==> config.mk <==
export PLATFORM = asap7
export DESIGN_NAME = bus_dev_endpoint
export DESIGN_NICKNAME = d
export VERILOG_FILES = /design/src/rtl/bus_pkg.sv /design/src/rtl/bus_sync_fifo.sv /design/src/rtl/bus_dev_endpoint.sv
export SDC_FILE = /design/constraint.sdc
export NUM_CORES = 1
export LEC_CHECK = 0
export BUFFER_PORTS_ARGS = -buffer_cell BUFx4_ASAP7_75t_R
export CAP_MARGIN = 20
export CORE_MARGIN = 1.5
export CORE_UTILIZATION = 40
export CORNER = TC
export CTS_BUF_LIST = BUFx8_ASAP7_75t_R
export DETAILED_ROUTE_END_ITERATION = 6
export HOLD_SLACK_MARGIN = 8.0
export SYNTH_ARGS = -nofsm -noshare
export SYNTH_HDL_FRONTEND = slang
export SYNTH_SLANG_ARGS = --single-unit
export TNS_END_PERCENT = 100
==> constraint.sdc <==
# times in ps, capacitances in fF
create_clock -name clk -period 400 [get_ports clk]
set_input_delay 20 -clock clk [delete_from_list [all_inputs] [get_ports clk]]
set_output_delay 20 -clock clk [all_outputs]
set_load 2 [all_outputs]
==> src/rtl/bus_pkg.sv <==
// Shared types and constants for the bus device endpoint.
package bus_pkg;

    localparam int ID_W  = 8;
    localparam int PKT_W = 16;

    localparam logic [ID_W-1:0] BCAST    = 8'hFF;
    localparam logic [7:0]      DROP_MAX = 8'hFF;

    // err_flags bit positions
    localparam int ERR_TX_OVF   = 0;
    localparam int ERR_TX_UDF   = 1;
    localparam int ERR_RX_OVF   = 2;
    localparam int ERR_MISROUTE = 3;
    localparam int ERR_W        = 4;

    typedef logic [PKT_W-1:0] pkt_t;

    // Packed so it maps 1:1 onto err_flags {misroute, rx_ovf, tx_udf, tx_ovf}
    typedef struct packed {
        logic misroute;
        logic rx_ovf;
        logic tx_udf;
        logic tx_ovf;
    } err_t;

    // Destination ID sits in the top ID_W bits of a w-bit packet
    function automatic logic [ID_W-1:0] dest_of(input logic [63:0] pkt, input int w);
        return pkt[w-1 -: ID_W];
    endfunction

endpackage

==> src/rtl/bus_sync_fifo.sv <==
// First-word-fall-through synchronous FIFO. Pointers carry one extra wrap bit
// so full/empty are distinguished without a separate counter.
module bus_sync_fifo #(
    parameter int width = 16,
    parameter int depth = 8
) (
    input  logic                    clk,
    input  logic                    reset,
    input  logic                    wr,
    input  logic [width-1:0]        wr_data,
    input  logic                    rd,
    output logic [width-1:0]        rd_data,
    output logic                    full,
    output logic                    empty,
    output logic [$clog2(depth):0]  count
);

    localparam int AW = $clog2(depth);

    logic [AW:0]      wr_ptr;
    logic [AW:0]      rd_ptr;
    logic [width-1:0] mem [depth];
    logic             wr_en;
    logic             rd_en;

    assign full  = (wr_ptr[AW] != rd_ptr[AW]) && (wr_ptr[AW-1:0] == rd_ptr[AW-1:0]);
    assign empty = (wr_ptr == rd_ptr);
    assign count = wr_ptr - rd_ptr;

    // A write while full is allowed when the head is consumed on the same edge
    assign wr_en = wr && (!full || rd);
    assign rd_en = rd && !empty;

    // Head is gated so an empty queue presents zeros rather than stale/X storage
    assign rd_data = empty ? '0 : mem[rd_ptr[AW-1:0]];

    // Pointer update; wrap is plain binary overflow of the extra bit
    always_ff @(posedge clk or posedge reset) begin
        if (reset) begin
            wr_ptr <= '0;
            rd_ptr <= '0;
        end else begin
            if (wr_en) wr_ptr <= wr_ptr + 1'b1;
            if (rd_en) rd_ptr <= rd_ptr + 1'b1;
        end
    end

    // Storage write; contents are don't-care after reset since empty masks them
    always_ff @(posedge clk) begin
        if (wr_en) mem[wr_ptr[AW-1:0]] <= wr_data;
    end

endmodule

==> src/rtl/bus_dev_endpoint.sv <==
// Device-side endpoint for one bus slot: TX queue feeding the bus pop side,
// RX queue capturing bus deliveries addressed to this id or broadcast.
module bus_dev_endpoint
    import bus_pkg::*;
#(
    parameter int         pckg_sz   = 16,
    parameter int         depth     = 8,
    parameter int         id        = 0,
    parameter logic [7:0] broadcast = BCAST
) (
    input  logic               clk,
    input  logic               reset,
    input  logic               tx_wr,
    input  logic [pckg_sz-1:0] tx_data,
    output logic               tx_full,
    output logic               pndng,
    output logic [pckg_sz-1:0] D_pop,
    input  logic               pop,
    input  logic               push,
    input  logic [pckg_sz-1:0] D_push,
    input  logic               rx_rd,
    output logic [pckg_sz-1:0] rx_data,
    output logic               rx_empty,
    output logic [ERR_W-1:0]   err_flags,
    output logic [7:0]         rx_drop
);

    localparam int CW = $clog2(depth) + 1;

    logic          tx_empty;
    logic          rx_full;
    logic [CW-1:0] tx_count;
    logic [CW-1:0] rx_count;
    logic [ID_W-1:0] rx_dest;
    logic          rx_match;
    logic          rx_accept;
    logic          tx_ovf_evt;
    logic          tx_udf_evt;
    logic          rx_ovf_evt;
    logic          misroute_evt;
    err_t          err_q;
    logic          unused_fifo;

    assign pndng = !tx_empty;

    // TX: the FIFO itself admits a full-queue write only alongside a valid pop
    bus_sync_fifo #(.width(pckg_sz), .depth(depth)) u_tx_fifo (
        .clk     (clk),
        .reset   (reset),
        .wr      (tx_wr),
        .wr_data (tx_data),
        .rd      (pop),
        .rd_data (D_pop),
        .full    (tx_full),
        .empty   (tx_empty),
        .count   (tx_count)
    );

    // RX filter: only our own id or the broadcast id are ever stored
    assign rx_dest   = dest_of(64'(D_push), pckg_sz);
    assign rx_match  = (rx_dest == ID_W'(id)) || (rx_dest == broadcast);
    assign rx_accept = push && rx_match;

    bus_sync_fifo #(.width(pckg_sz), .depth(depth)) u_rx_fifo (
        .clk     (clk),
        .reset   (reset),
        .wr      (rx_accept),
        .wr_data (D_push),
        .rd      (rx_rd),
        .rd_data (rx_data),
        .full    (rx_full),
        .empty   (rx_empty),
        .count   (rx_count)
    );

    // Occupancy counts are available for debug taps but not needed here
    assign unused_fifo = ^{tx_count, rx_count};

    assign tx_ovf_evt   = tx_wr && tx_full && !pop;
    assign tx_udf_evt   = pop && tx_empty;
    assign rx_ovf_evt   = rx_accept && rx_full && !rx_rd;
    assign misroute_evt = push && !rx_match;

    assign err_flags = err_q;

    // Sticky error flags, cleared only by reset
    always_ff @(posedge clk or posedge reset) begin
        if (reset) begin
            err_q <= '0;
        end else begin
            if (tx_ovf_evt)   err_q.tx_ovf   <= 1'b1;
            if (tx_udf_evt)   err_q.tx_udf   <= 1'b1;
            if (rx_ovf_evt)   err_q.rx_ovf   <= 1'b1;
            if (misroute_evt) err_q.misroute <= 1'b1;
        end
    end

    // Saturating count of accepted packets lost to a full RX queue
    always_ff @(posedge clk or posedge reset) begin
        if (reset) begin
            rx_drop <= '0;
        end else if (rx_ovf_evt && (rx_drop != DROP_MAX)) begin
            rx_drop <= rx_drop + 8'd1;
        end
    end

endmodule
== Word level (Yosys, flattened, before mapping) ==
Memories as Yosys holds them, arrays and structs flattened.
Cells that the tools add are included.
W data, S select, Z words.

* Bits in registers: 28
* RAM bits: 256
* Output and inout port bits: 47
* Word-level logic and storage cells: 55
* Memories kept: 2

* Add/sub/neg operators: 5
* Equal/unequal tests: 8
* Mux-type cells: 6
* Reductions and logical operators: 25

{| class="wikitable"
|+ Memories
! memory !! words !! width !! read ports !! clocked after memory_dff !! wr ports !! RTL line !! source
|-
| u_rx_fifo.mem || 8 || 16 || 1 || 0 || 1 || bus_sync_fifo.sv:22 || <nowiki>logic [width-1:0] mem [depth];</nowiki>
|-
| u_tx_fifo.mem || 8 || 16 || 1 || 0 || 1 || bus_sync_fifo.sv:22 ||
|}

{| class="wikitable"
|+ Operators with widths
! cell !! count
|-
| $mux W16 || 2
|-
| $add A4 B1 Y4 const B || 4
|-
| $logic_and A1 B1 Y1 || 14
|-
| $add A8 B1 Y8 const B || 1
|-
| $eq A4 B4 Y1 || 2
|-
| $eq A8 B8 Y1 const B || 1
|-
| $logic_not A8 Y1 || 1
|-
| $ne A8 B8 Y1 const B || 1
|-
| $logic_not A1 Y1 || 7
|-
| $eq A3 B3 Y1 || 2
|-
| $mux W1 || 4
|-
| $logic_or A1 B1 Y1 || 3
|-
| $ne A1 B1 Y1 || 2
|}

== Longest topological paths before layout ==
Gate-level depths: netlist (run 1).

* Depth in word-level cells: 7
* Mapped depth: 9
* Mapped depth without buffers: 5

== By module ==
Synthesis (run 1) repeated with hierarchy kept, for this count alone.

* Cell total of the unflattened synthesis: 1,672
* Area total of the unflattened synthesis: 207.051 um2

{| class="wikitable"
|+ Modules (own cells, without submodules)
! module !! times used !! cells an instance !! area an instance (um2) !! seq. area each (um2)
|-
| bus_sync_fifo || 2 || 803 || 98.882 || 40.357
|-
| bus_dev_endpoint || 1 || 66 || 9.287 || 4.549
|}

== Worst setup path after synthesis (run 1) ==
No wires, ideal clock.

* Kind: register -> register
* From: register u_rx_fifo.rd_ptr[1]
* To: memory u_rx_fifo.mem[4][10]
* Library setup time: 21.3 ps
* Arrival: 283.4 ps
* Data required time: 378.7 ps
* Setup slack: 95.3 ps
* Stages on the path, launching flop included: 9
* Path buffers: 3
* Path through: DFFASRHQNx1 > XNOR2x2 > AND3x1 > BUFx3 > AO221x2 > BUFx3 > OR2x2 > BUFx4f > OAI21x1

* Word-level cells in the longest chain between the ends: 7

{| class="wikitable"
|+ RTL lines
! element !! RTL line !! source
|-
| start, declared || bus_sync_fifo.sv:21 || <nowiki>logic [AW:0] rd_ptr;</nowiki>
|-
| start signal, assigned || bus_sync_fifo.sv:44 || <nowiki>if (rd_en) rd_ptr <= rd_ptr + 1'b1;</nowiki>
|-
| $eq A3 B3 Y1 || bus_sync_fifo.sv:26 || <nowiki>assign full = (wr_ptr[AW] != rd_ptr[AW]) && (wr_ptr[AW-1:0] == rd_ptr[AW-1:0]);</nowiki>
|-
| $logic_and A1 B1 Y1 || bus_sync_fifo.sv:26 ||
|-
| $logic_not A1 Y1 || bus_sync_fifo.sv:31 || <nowiki>assign wr_en = wr && (!full || rd);</nowiki>
|-
| $logic_or A1 B1 Y1 || bus_sync_fifo.sv:31 ||
|-
| $logic_and A1 B1 Y1 || bus_sync_fifo.sv:31 ||
|-
| $mux W1 || bus_sync_fifo.sv:50 || <nowiki>if (wr_en) mem[wr_ptr[AW-1:0]] <= wr_data;</nowiki>
|-
| $mux W1 (implied by the code) || bus_sync_fifo.sv:50 ||
|-
| end, declared || bus_sync_fifo.sv:22 ||
|}

Every way passes these cells.

== Final worst setup path (run 1) ==
* From: register u_rx_fifo.rd_ptr[0]
* To: output rx_data[13]

* Word-level cells in the longest chain between the ends: 2

{| class="wikitable"
|+ RTL lines
! element !! RTL line !! source
|-
| $mem_v2 Z8 W16 or $eq A4 B4 Y1 (tied branches) || -- ||
|-
| $mux W16 (*) || bus_sync_fifo.sv:35 || <nowiki>assign rd_data = empty ? '0 : mem[rd_ptr[AW-1:0]];</nowiki>
|-
| end, declared || bus_dev_endpoint.sv:22 || <nowiki>output logic [pckg_sz-1:0] rx_data,</nowiki>
|}

Every way passes the cells marked *; elsewhere a longest branch is shown, timed or not.

==> results.json, run 1 <==
{
  "crit_chain": "BUFx24 -> OA211x2 -> OR3x1 -> AND3x1 -> BUFx4",
  "clock_path_buffers": 3,
  "timing.fmax_ghz": 2.353,
  "dieArea_um2": 639.9,
  "slew_headroom": 0.4234,
  "avgSynthCellArea_um2": 0.1316,
  "final_layout_size_suffix_gt1_frac": 0.3758,
  "synthCells": 1511,
  "place_hpwl_um": 2654,
  "netlist-cell-type-count": 32,
  "setup_slack_ps": -24.97,
  "ys_seq_area_frac": 0.4287,
  "dp_cells": 1700,
  "cp-start-kind": "register",
  "rsz0062_at_grt": "yes",
  "maxCapViolCount": 0,
  "grt_max_degree": 131,
  "fin_cells": 1843,
  "clkLatencyLatePin_ps": 84,
  "synth_top_area_share": 0.3754,
  "yosysTopAreaCell": "DFFHQNx1",
  "clock-sinks": 284,
  "seqPwrFrac": 0.338,
  "place.gp.congestion": 0.5445,
  "clkPwrFrac": 0.168,
  "total_power_mw": 3.986,
  "nets": 1691,
  "cts_tree": "done",
  "utilization": 0.4501,
  "violations": "negative setup slack",
  "cts-root-buf": "BUFx8",
  "crit_path_max_incr_delay_ps": 73,
  "vias": 13690,
  "period_minus_slack_ps": 425.0,
  "power.density_nw_per_um2": 17980,
  "worstRegToRegCells": 9,
  "ir_drop_v": 0.007318,
  "route.detailed.drc": 0,
  "htree_num_levels": 2,
  "switching_share": 0.3318,
  "synth-seq-cells": 284,
  "fin_skew_ps": 6.603,
  "arrival_ps": 405,
  "track_usage": 0.07805,
  "syn_area_um2": 198.9,
  "cp_max_fo": 130,
  "antenna_left": 0,
  "worstPathRequired_ps": 380,
  "worstSetupPathType": "reg -> out",
  "final_common_cell": "DFFHQNx1",
  "final_cell_mix": "DFFHQNx1, NAND2x1, OA21x2",
  "drt_iter0_markers": 226,
  "grt_overflow_total": 0,
  "pin_count": 85,
  "grt_pass1_vias": 12460,
  "ys_warn_count": 1,
  "wl_per_cell_um": 2.322,
  "syn2layout_area_growth_pct": 11.49,
  "min_path_type": "in -> async",
  "cpMaxStageDelayCell": "DFFASRHQNx1",
  "finalHoldViolCount": 0,
  "period_share": 1.062,
  "grt_pass1_wl_um": 6517,
  "dr.pass1.iters": 4,
  "placed_cell_area_um2": 206.2,
  "viasPerCell": 7.429,
  "synth_top_cells_by_area": "DFFHQNx1, NAND2x1, OA21x2",
  "intPower_mw": 2.663,
  "numCtsBuffers": 37,
  "outcome": "complete, but fails checks",
  "stdcell_area_um2": 221.7,
  "power_switching_mw": 1.323,
  "die_w_um": 25.30,
  "leakage_nw": 199.1,
  "setup_viol": 8,
  "hold_ws_ps": 9.566,
  "port_buffers": 84,
  "fp-row-count": 82,
  "die_h_um": 25.30,
  "finalMaxSlewViolations": 0,
  "comb_power_share": 0.493,
  "n_antenna_cell": 0,
  "routed_wl_um": 4279,
  "core_area_um2": 492.6,
  "clk_pin_slew_worst_paths_ps": 15,
  "endpoint_kind": "primary output",
  "worst_pin_slew_ps": 184.5,
  "start_util": 0.4037
}
-- cells in the mapped netlist --
cell type / instances
BUFx6f: 24
AO221x2: 8
OA21x2: 192
OAI21x1: 67
OR5x1: 2
AND5x2: 3
OR3x1: 54
BUFx2: 74
AND4x1: 13
TIEHIx1: 1
AO221x1: 1
XNOR2x2: 22
AOI21x1: 5
DFFHQNx1: 256
BUFx12f: 1
INVx1: 164
AND2x2: 4
NOR2x1: 28
AND5x1: 5
AO21x1: 98
BUFx4f: 1
NAND2x2: 6
NOR3x1: 1
OA211x2: 128
NAND2x1: 249
OR2x2: 8
DFFASRHQNx1: 28
AND4x2: 4
BUFx3: 22
AND3x1: 29
XOR2x2: 6
OR4x1: 7
-- sequential cells by signal, indices dropped and copies added, names as in the netlist --
register	flops
rx_drop	8
u_rx_fifo.wr_ptr	4
u_tx_fifo.wr_ptr	4
u_rx_fifo.rd_ptr	4
err_flags	4
u_rx_fifo.mem	128
u_tx_fifo.rd_ptr	4
u_tx_fifo.mem	128
-- per-stage QoR --
step / setup WS [ps] / setup TNS (ps)
finish: -24.97 / -179.8
global route: -4.867 / -32.86
CTS: 0.4250 / 0
detailed placement: 50.72 / 0
global placement: 53.45 / 0
floorplan: 95.31 / 0
-- logic make-up after synthesis --
family,share of synthesized area
compound gates,0.2661
simple gates,0.1900
buf+inv,0.09238
flops,0.4287
xor+xnor,0.02258
other cells,0.0002199
-- final cells by class --
class	instances	area [um2]
Multi-Input combinational cell	941	95.41
Tie cell	28	1.225
Tap cell	164	4.782
Sequential cell	284	85.26
Clock buffer	41	7.173
Inverter	164	7.217
Clock inverter	24	1.473
Fill cell	2489	270.9
Timing Repair Buffer	197	19.17
-- path summary, 6_finish.rpt --
check / start / endpoint / slack, ps
hold / removal: reset / rx_drop[3] / 10
min in group clk: tx_wr / u_tx_fifo.wr_ptr[0] / 12
hold reg to reg: u_rx_fifo.mem[7][9] / u_rx_fifo.mem[7][9] / 52
setup reg to reg: u_tx_fifo.rd_ptr[1] / u_tx_fifo.mem[4][5] / 7
max in group asynchronous: reset / u_tx_fifo.rd_ptr[3] / 358
setup / recovery: u_rx_fifo.rd_ptr[0] / rx_data[13] / -25
-- power by group through the flow --
stage	logic (mW)	clock network (mW)	registers, mW
floorplan	1.53	0	1.36
global placement	1.87	0	1.37
CTS	1.94	0.680	1.35
global route	2.05	0.711	1.36
finish	1.97	0.671	1.35
detailed placement	1.88	0	1.38
-- repair_timing --
item                                   in CTS  in global routing
endpoints found under the hold margin     267                  3
resized for setup                          11                  5
gates cloned                                3                  2
hold buffers                               63                  2
pin swaps                                   0                 12
setup buffers                               4                  4
setup endpoints to repair                  32                 33
-- worst max-delay path: cells and delay by family (launching register included) --
family          cells  cell delay, ps
flops               1              73
compound gates      1              71
simple gates        2              49
buf+inv             2              71
-- per-layer routing --
layer	vias up	global-route usage	routed length, um
M1	5334	-	-
M2	7619	0.1911	1813
M3	620	0.1540	2019
M4	119	0.01596	319
M5	0	0.01934	126
M6	0	0	0
M7	-	0	0
Power figures use the tool's default switching activity.
==> run 2, diff against run 1 <==
==> constraint.sdc (replaced) <==
# times in ps, capacitances in fF
create_clock -name clk -period 400 [get_ports clk]
set_input_delay 20 -clock clk [delete_from_list [all_inputs] [get_ports clk]]
set_output_delay 20 -clock clk [all_outputs]
set_load 10 [all_outputs]
==> run 2 against run 1 <==
The flow now finishes without violations. Clock skew decreased by 1.1 ps. Final cell count rose by 0.27%. Count of clock-buffer cells in the layout grew 5. Non-clock buffer count up 6. Critical path type unchanged. Largest power group unchanged.
==> results.json, run 2 (same netlist as run 1, synthesis figures left out) <==
{
  "outcome": "completed",
  "busiest_layer": "M2",
  "nFillCells": 2488,
  "total_power_mw": 4.439,
  "grt_overflow_total": 0,
  "numCtsBuffers": 38,
  "endpoint_kind": "primary output",
  "fp-row-count": 82,
  "timing.fmax_ghz": 2.569,
  "final.setup.tns_ps": 0,
  "htree_num_levels": 2,
  "post-place-ws_ps": 41.55,
  "clkLatencyLatePin_ps": 84,
  "finalMaxSlewViolations": 0,
  "multiInputGateArea_um2": 95.44,
  "port_buffers": 84,
  "period_share": 0.9732,
  "die_w_um": 25.30,
  "slew_headroom": 0.5694,
  "arrival_ps": 369,
  "cp_max_fo": 65,
  "viasPerCell": 7.532,
  "use_m3": 0.1565,
  "grt_pass1_vias": 12450,
  "finalHoldViolCount": 0,
  "setup_viol": 0,
  "core_area_um2": 492.6,
  "grt_max_degree": 131,
  "drt_iter0_markers": 292,
  "route.detailed.drc": 0,
  "power.density_nw_per_um2": 19870,
  "final_cell_mix": "DFFHQNx1, NAND2x1, OA21x2",
  "clk_pin_slew_worst_paths_ps": 14,
  "worst_pin_slew_ps": 137.8,
  "cp-start-kind": "register",
  "syn2layout_area_growth_pct": 12.35,
  "dieArea_um2": 639.9,
  "place.gp.congestion": 0.5547,
  "period_minus_slack_ps": 389.3,
  "final_common_cell": "DFFHQNx1",
  "vias": 13920,
  "n_antenna_cell": 0,
  "clock_path_buffers": 3,
  "start_util": 0.4037,
  "place_hpwl_um": 2680,
  "final_layout_size_suffix_gt1_frac": 0.3830,
  "routed_wl_um": 4449,
  "worstSetupPathType": "reg -> out",
  "antenna_left": 0,
  "ir_drop_v": 0.01183,
  "seqCellArea_um2": 85.26,
  "min_path_type": "in -> async",
  "nets": 1697,
  "grt_use_m2": 0.1957,
  "use_m4": 0.02015,
  "dr.pass1.iters": 5,
  "die_h_um": 25.30,
  "cts_tree": "done",
  "fin_skew_ps": 5.527,
  "cts-root-buf": "BUFx8",
  "setup_slack_ps": 10.74,
  "pin_count": 85,
  "wl_per_cell_um": 2.407,
  "track_usage": 0.08008,
  "maxCapViolCount": 0,
  "leakage_nw": 202.1,
  "worstPathRequired_ps": 380,
  "grt_pass1_wl_um": 6639,
  "clock-sinks": 284
}
## run 2: changes by cell type in the layout (fill, tap and decap cells not counted), sizes merged
cell / previous run / this run
NAND2: 256 / 255
BUF: 238 / 249
INV: 187 / 183
CKINVDC: 1 / 0
## run 2: per-stage QoR
step | area (um2) | std cells | hold slack, ps | util
3_3_place_gp | 205.9 | 1698 | 51.70 | 0.4180
5_1_grt | 223.4 | 1848 | 8.170 | 0.4536
4_1_cts | 221.4 | 1838 | 8.299 | 0.4494
2_1_floorplan | 200.1 | 1538 | 26.59 | -
3_5_place_dp | 205.9 | 1698 | 52.25 | 0.4180
6_report | 223.4 | 1848 | 9.843 | 0.4536
## run 2: repair_timing
action                                  4_1_cts  5_1_grt
setup buffers                                 8        7
pin swaps                                     0        9
gates cloned                                  4        4
endpoints found under the setup margin       32       32
hold endpoints to repair                    267        0
hold buffers                                 63        0
gates resized for setup                      21       26
## run 2: critical path, cell delays in order (launching register included)
cell and delay, ps:
DFFASRHQNx1 79, BUFx3 34, BUFx16f 30, OA211x2 43
OR3x1 32, AND3x1 20, BUFx4 35
## run 2: worst paths after layout
check	from	endpoint	slack, ps	cells after the start
hold / removal	reset	err_flags[1]	10	5
setup / recovery	u_rx_fifo.rd_ptr[0]	rx_data[11]	11	6
max in group asynchronous	reset	u_rx_fifo.rd_ptr[3]	358	5
min in group clk	tx_data[7]	u_tx_fifo.mem[1][7]	13	4
setup reg to reg	u_tx_fifo.rd_ptr[0]	u_tx_fifo.mem[4][10]	33	7
hold reg to reg	u_rx_fifo.mem[7][14]	u_rx_fifo.mem[7][14]	52	1
## run 2: where the power goes
| group | switching (mW) | internal (mW) | leakage, nW |
|---|---|---|---|
| clock | 0.316 | 0.398 | 11.8 |
| combinational | 1.25 | 1.13 | 129 |
| sequential | 0.124 | 1.22 | 61.7 |
| total | 1.69 | 2.75 | 202 |
## run 2: area by class of cell
| cell class | instances | share of cell area |
|---|---|---|
| clock inverter | 19 | 0.004503 |
| inverter | 164 | 0.03237 |
| clock buffer | 46 | 0.03602 |
| sequential | 284 | 0.3816 |
| tie | 28 | 0.005482 |
| timing repair buffer | 203 | 0.09143 |
| tap | 164 | 0.02140 |
| multi-input combinational | 940 | 0.4272 |
## run 2: per-layer routing
layer | up-vias | routed length, um
M2 | 7784 | 1881
M7 | - | 0
M1 | 5344 | -
M4 | 135 | 349
M3 | 653 | 2092
M6 | 2 | 0
M5 | 2 | 125
==> run 3, diff against run 2 <==
--- a/config.mk
+++ b/config.mk
@@ -13,7 +13,10 @@
 export CTS_BUF_LIST = BUFx8_ASAP7_75t_R
 export DETAILED_ROUTE_END_ITERATION = 6
 export HOLD_SLACK_MARGIN = 8.0
+export REMOVE_ABC_BUFFERS = 1
 export SYNTH_ARGS = -nofsm -noshare
 export SYNTH_HDL_FRONTEND = slang
+export SYNTH_HIERARCHICAL = 1
+export SYNTH_MINIMUM_KEEP_SIZE = 0
 export SYNTH_SLANG_ARGS = --single-unit
 export TNS_END_PERCENT = 100
==> run 3 against run 2 <==
Critical path depth is 1 higher. Synthesized cell count up 10%. Fmax is 1.8% lower. Utilization grew 1.4 points. Synthesized area increased by 3.4%. Register-to-register slack improved by 12 ps. Count of clock-buffer cells in the layout fell by 2. Worst setup slack worse by 7.0 ps. Via count up 12%. Final cell count up 12%. Clock power is 2% lower. Largest cell class unchanged.
==> results.json, run 3 <==
{
  "n_antenna_cell": 0,
  "grt_pass1_wl_um": 7696,
  "routed_wl_um": 5191,
  "leakage_nw": 219.1,
  "period_share": 0.9906,
  "grt_pass1_vias": 13910,
  "switching_share": 0.3919,
  "finalHoldViolCount": 0,
  "crit_chain": "BUFx3 -> BUFx24 -> NAND2x1 -> OA211x2 -> OR3x1 -> AND3x1 -> BUFx4",
  "crit_path_max_incr_delay_ps": 62,
  "dr.pass1.iters": 4,
  "drt_iter0_markers": 343,
  "final_common_cell": "INVx1",
  "slew_headroom": 0.5714,
  "cp-startpoint": "u_tx_fifo/rd_ptr[0]",
  "fin_skew_ps": 4.510,
  "cp_max_fo": 33,
  "power_switching_mw": 1.781,
  "crit_buf_inv": 3,
  "stdcell_area_um2": 236.9,
  "ys_warn_count": 34,
  "finalMaxSlewViolations": 0,
  "ir_drop_v": 0.006983,
  "worstSetupPathType": "reg -> out",
  "track_usage": 0.09046,
  "setup_viol": 0,
  "final_cell_mix": "INVx1, OR3x1, DFFHQNx1",
  "clock-sinks": 284,
  "m4_length_um": 451,
  "placed_cell_area_um2": 216.0,
  "nFillCells": 2594,
  "m2_length_um": 2056,
  "route.detailed.drc": 0,
  "final_layout_size_suffix_gt1_frac": 0.3676,
  "outcome": "completed",
  "fp-row-count": 83,
  "clkLatencyLatePin_ps": 84,
  "clkPwrFrac": 0.154,
  "dr_wl_m3_um": 2564,
  "clock_path_buffers": 3,
  "total_power_mw": 4.545,
  "cpMaxStageDelayCell": "DFFASRHQNx1",
  "dr.max_layer_used": "M5",
  "syn2layout_area_growth_pct": 15.19,
  "start_util": 0.4056,
  "pin_count": 85,
  "viasPerCell": 7.525,
  "rsz0062_at_grt": "yes",
  "die_h_um": 25.67,
  "port_buffers": 84,
  "endpoint_kind": "primary output",
  "seqPwrFrac": 0.307,
  "intPower_mw": 2.764,
  "nets": 1916,
  "cp-start-kind": "register",
  "reg2reg_from": "u_rx_fifo/wr_ptr[1]",
  "htree_num_levels": 2,
  "synthCells": 1662,
  "maxCapViolCount": 0,
  "vias": 15580,
  "worst_pin_slew_ps": 137.1,
  "period_minus_slack_ps": 396.2,
  "place_hpwl_um": 2972,
  "grt_overflow_total": 0,
  "die_w_um": 25.67,
  "critPathTopFamily": "buffers and inverters",
  "comb_power_share": 0.539,
  "hold_ws_ps": 11.14,
  "avgSynthCellArea_um2": 0.1237,
  "numCtsBuffers": 37,
  "arrival_ps": 376,
  "worstPathRequired_ps": 380,
  "power.density_nw_per_um2": 19190,
  "cts_tree": "done",
  "wl_per_cell_um": 2.508,
  "place.gp.congestion": 0.5463,
  "timing.fmax_ghz": 2.524,
  "clk_pin_slew_worst_paths_ps": 15,
  "hp-start": "tx_data[12]",
  "antenna_left": 0,
  "grt_max_degree": 130,
  "final.setup.tns_ps": 0,
  "syn_area_um2": 205.7,
  "min_path_type": "in -> reg",
  "core_area_um2": 507.0,
  "dieArea_um2": 659.2,
  "cts-root-buf": "BUFx8"
}
run 3: metrics by stage:
stage | instances | utilization | worst slack [ps]
finish | 2070 | 0.4672 | 3.752
CTS | 2054 | 0.4626 | 1.471
floorplan | 1564 | - | -493.2
detailed placement | 1865 | 0.4260 | 5.476
global route | 2070 | 0.4672 | -5.786
global placement | 1865 | 0.4260 | 7.036
run 3: timing repair:
action                                 CTS  global route
gates cloned                             1             2
pin swaps                                1            10
setup endpoints to repair               33            26
hold buffers                           114             4
gates resized for setup                 13             8
setup buffers                            9            10
endpoints found under the hold margin  285             6
run 3: area by class of cell:
| cell class | count | area (um2) | area share |
|---|---|---|---|
| multi-input combinational | 990 | 99.28 | 0.4191 |
| tap | 166 | 4.841 | 0.02043 |
| timing repair buffer | 275 | 26.01 | 0.1098 |
| tie | 28 | 1.225 | 0.005170 |
| sequential | 284 | 85.26 | 0.3599 |
| clock inverter | 21 | 1.064 | 0.004493 |
| clock buffer | 44 | 7.698 | 0.03250 |
| inverter | 262 | 11.52 | 0.04862 |
run 3: power groups by stage:
stage               clock, mW  sequential (mW)  combinational [mW]
floorplan                   0             1.53                1.67
global placement            0             1.43                2.29
detailed placement          0             1.43                2.30
CTS                     0.708             1.40                2.39
global route            0.741             1.41                2.55
finish                  0.702             1.39                2.45
run 3: metal layers:
| metal | global-route usage | up-vias |
|---|---|---|
| M1 | - | 5973 |
| M2 | 0.2127 | 8636 |
| M3 | 0.1876 | 851 |
| M4 | 0.01974 | 117 |
| M5 | 0.01794 | 0 |
| M6 | 0 | 0 |
| M7 | 0 | - |
run 3: path summary, 6_finish.rpt:
kind                       cells after the start              endpoint  slack, ps
max                                            7              D_pop[4]          4
min reg2reg                                    1          err_flags[2]         56
min                                            4  u_tx_fifo/mem[0][12]         11
max reg2reg                                    5   u_rx_fifo/mem[4][8]         45
max in group asynchronous                      5            rx_drop[7]        350
min in group asynchronous                      5   u_rx_fifo/wr_ptr[1]         12
run 3: worst min-delay path, cell delays in order:
cell	delay [ps]
BUFx2	15
BUFx4	24
BUFx2	25
AO21x1	24
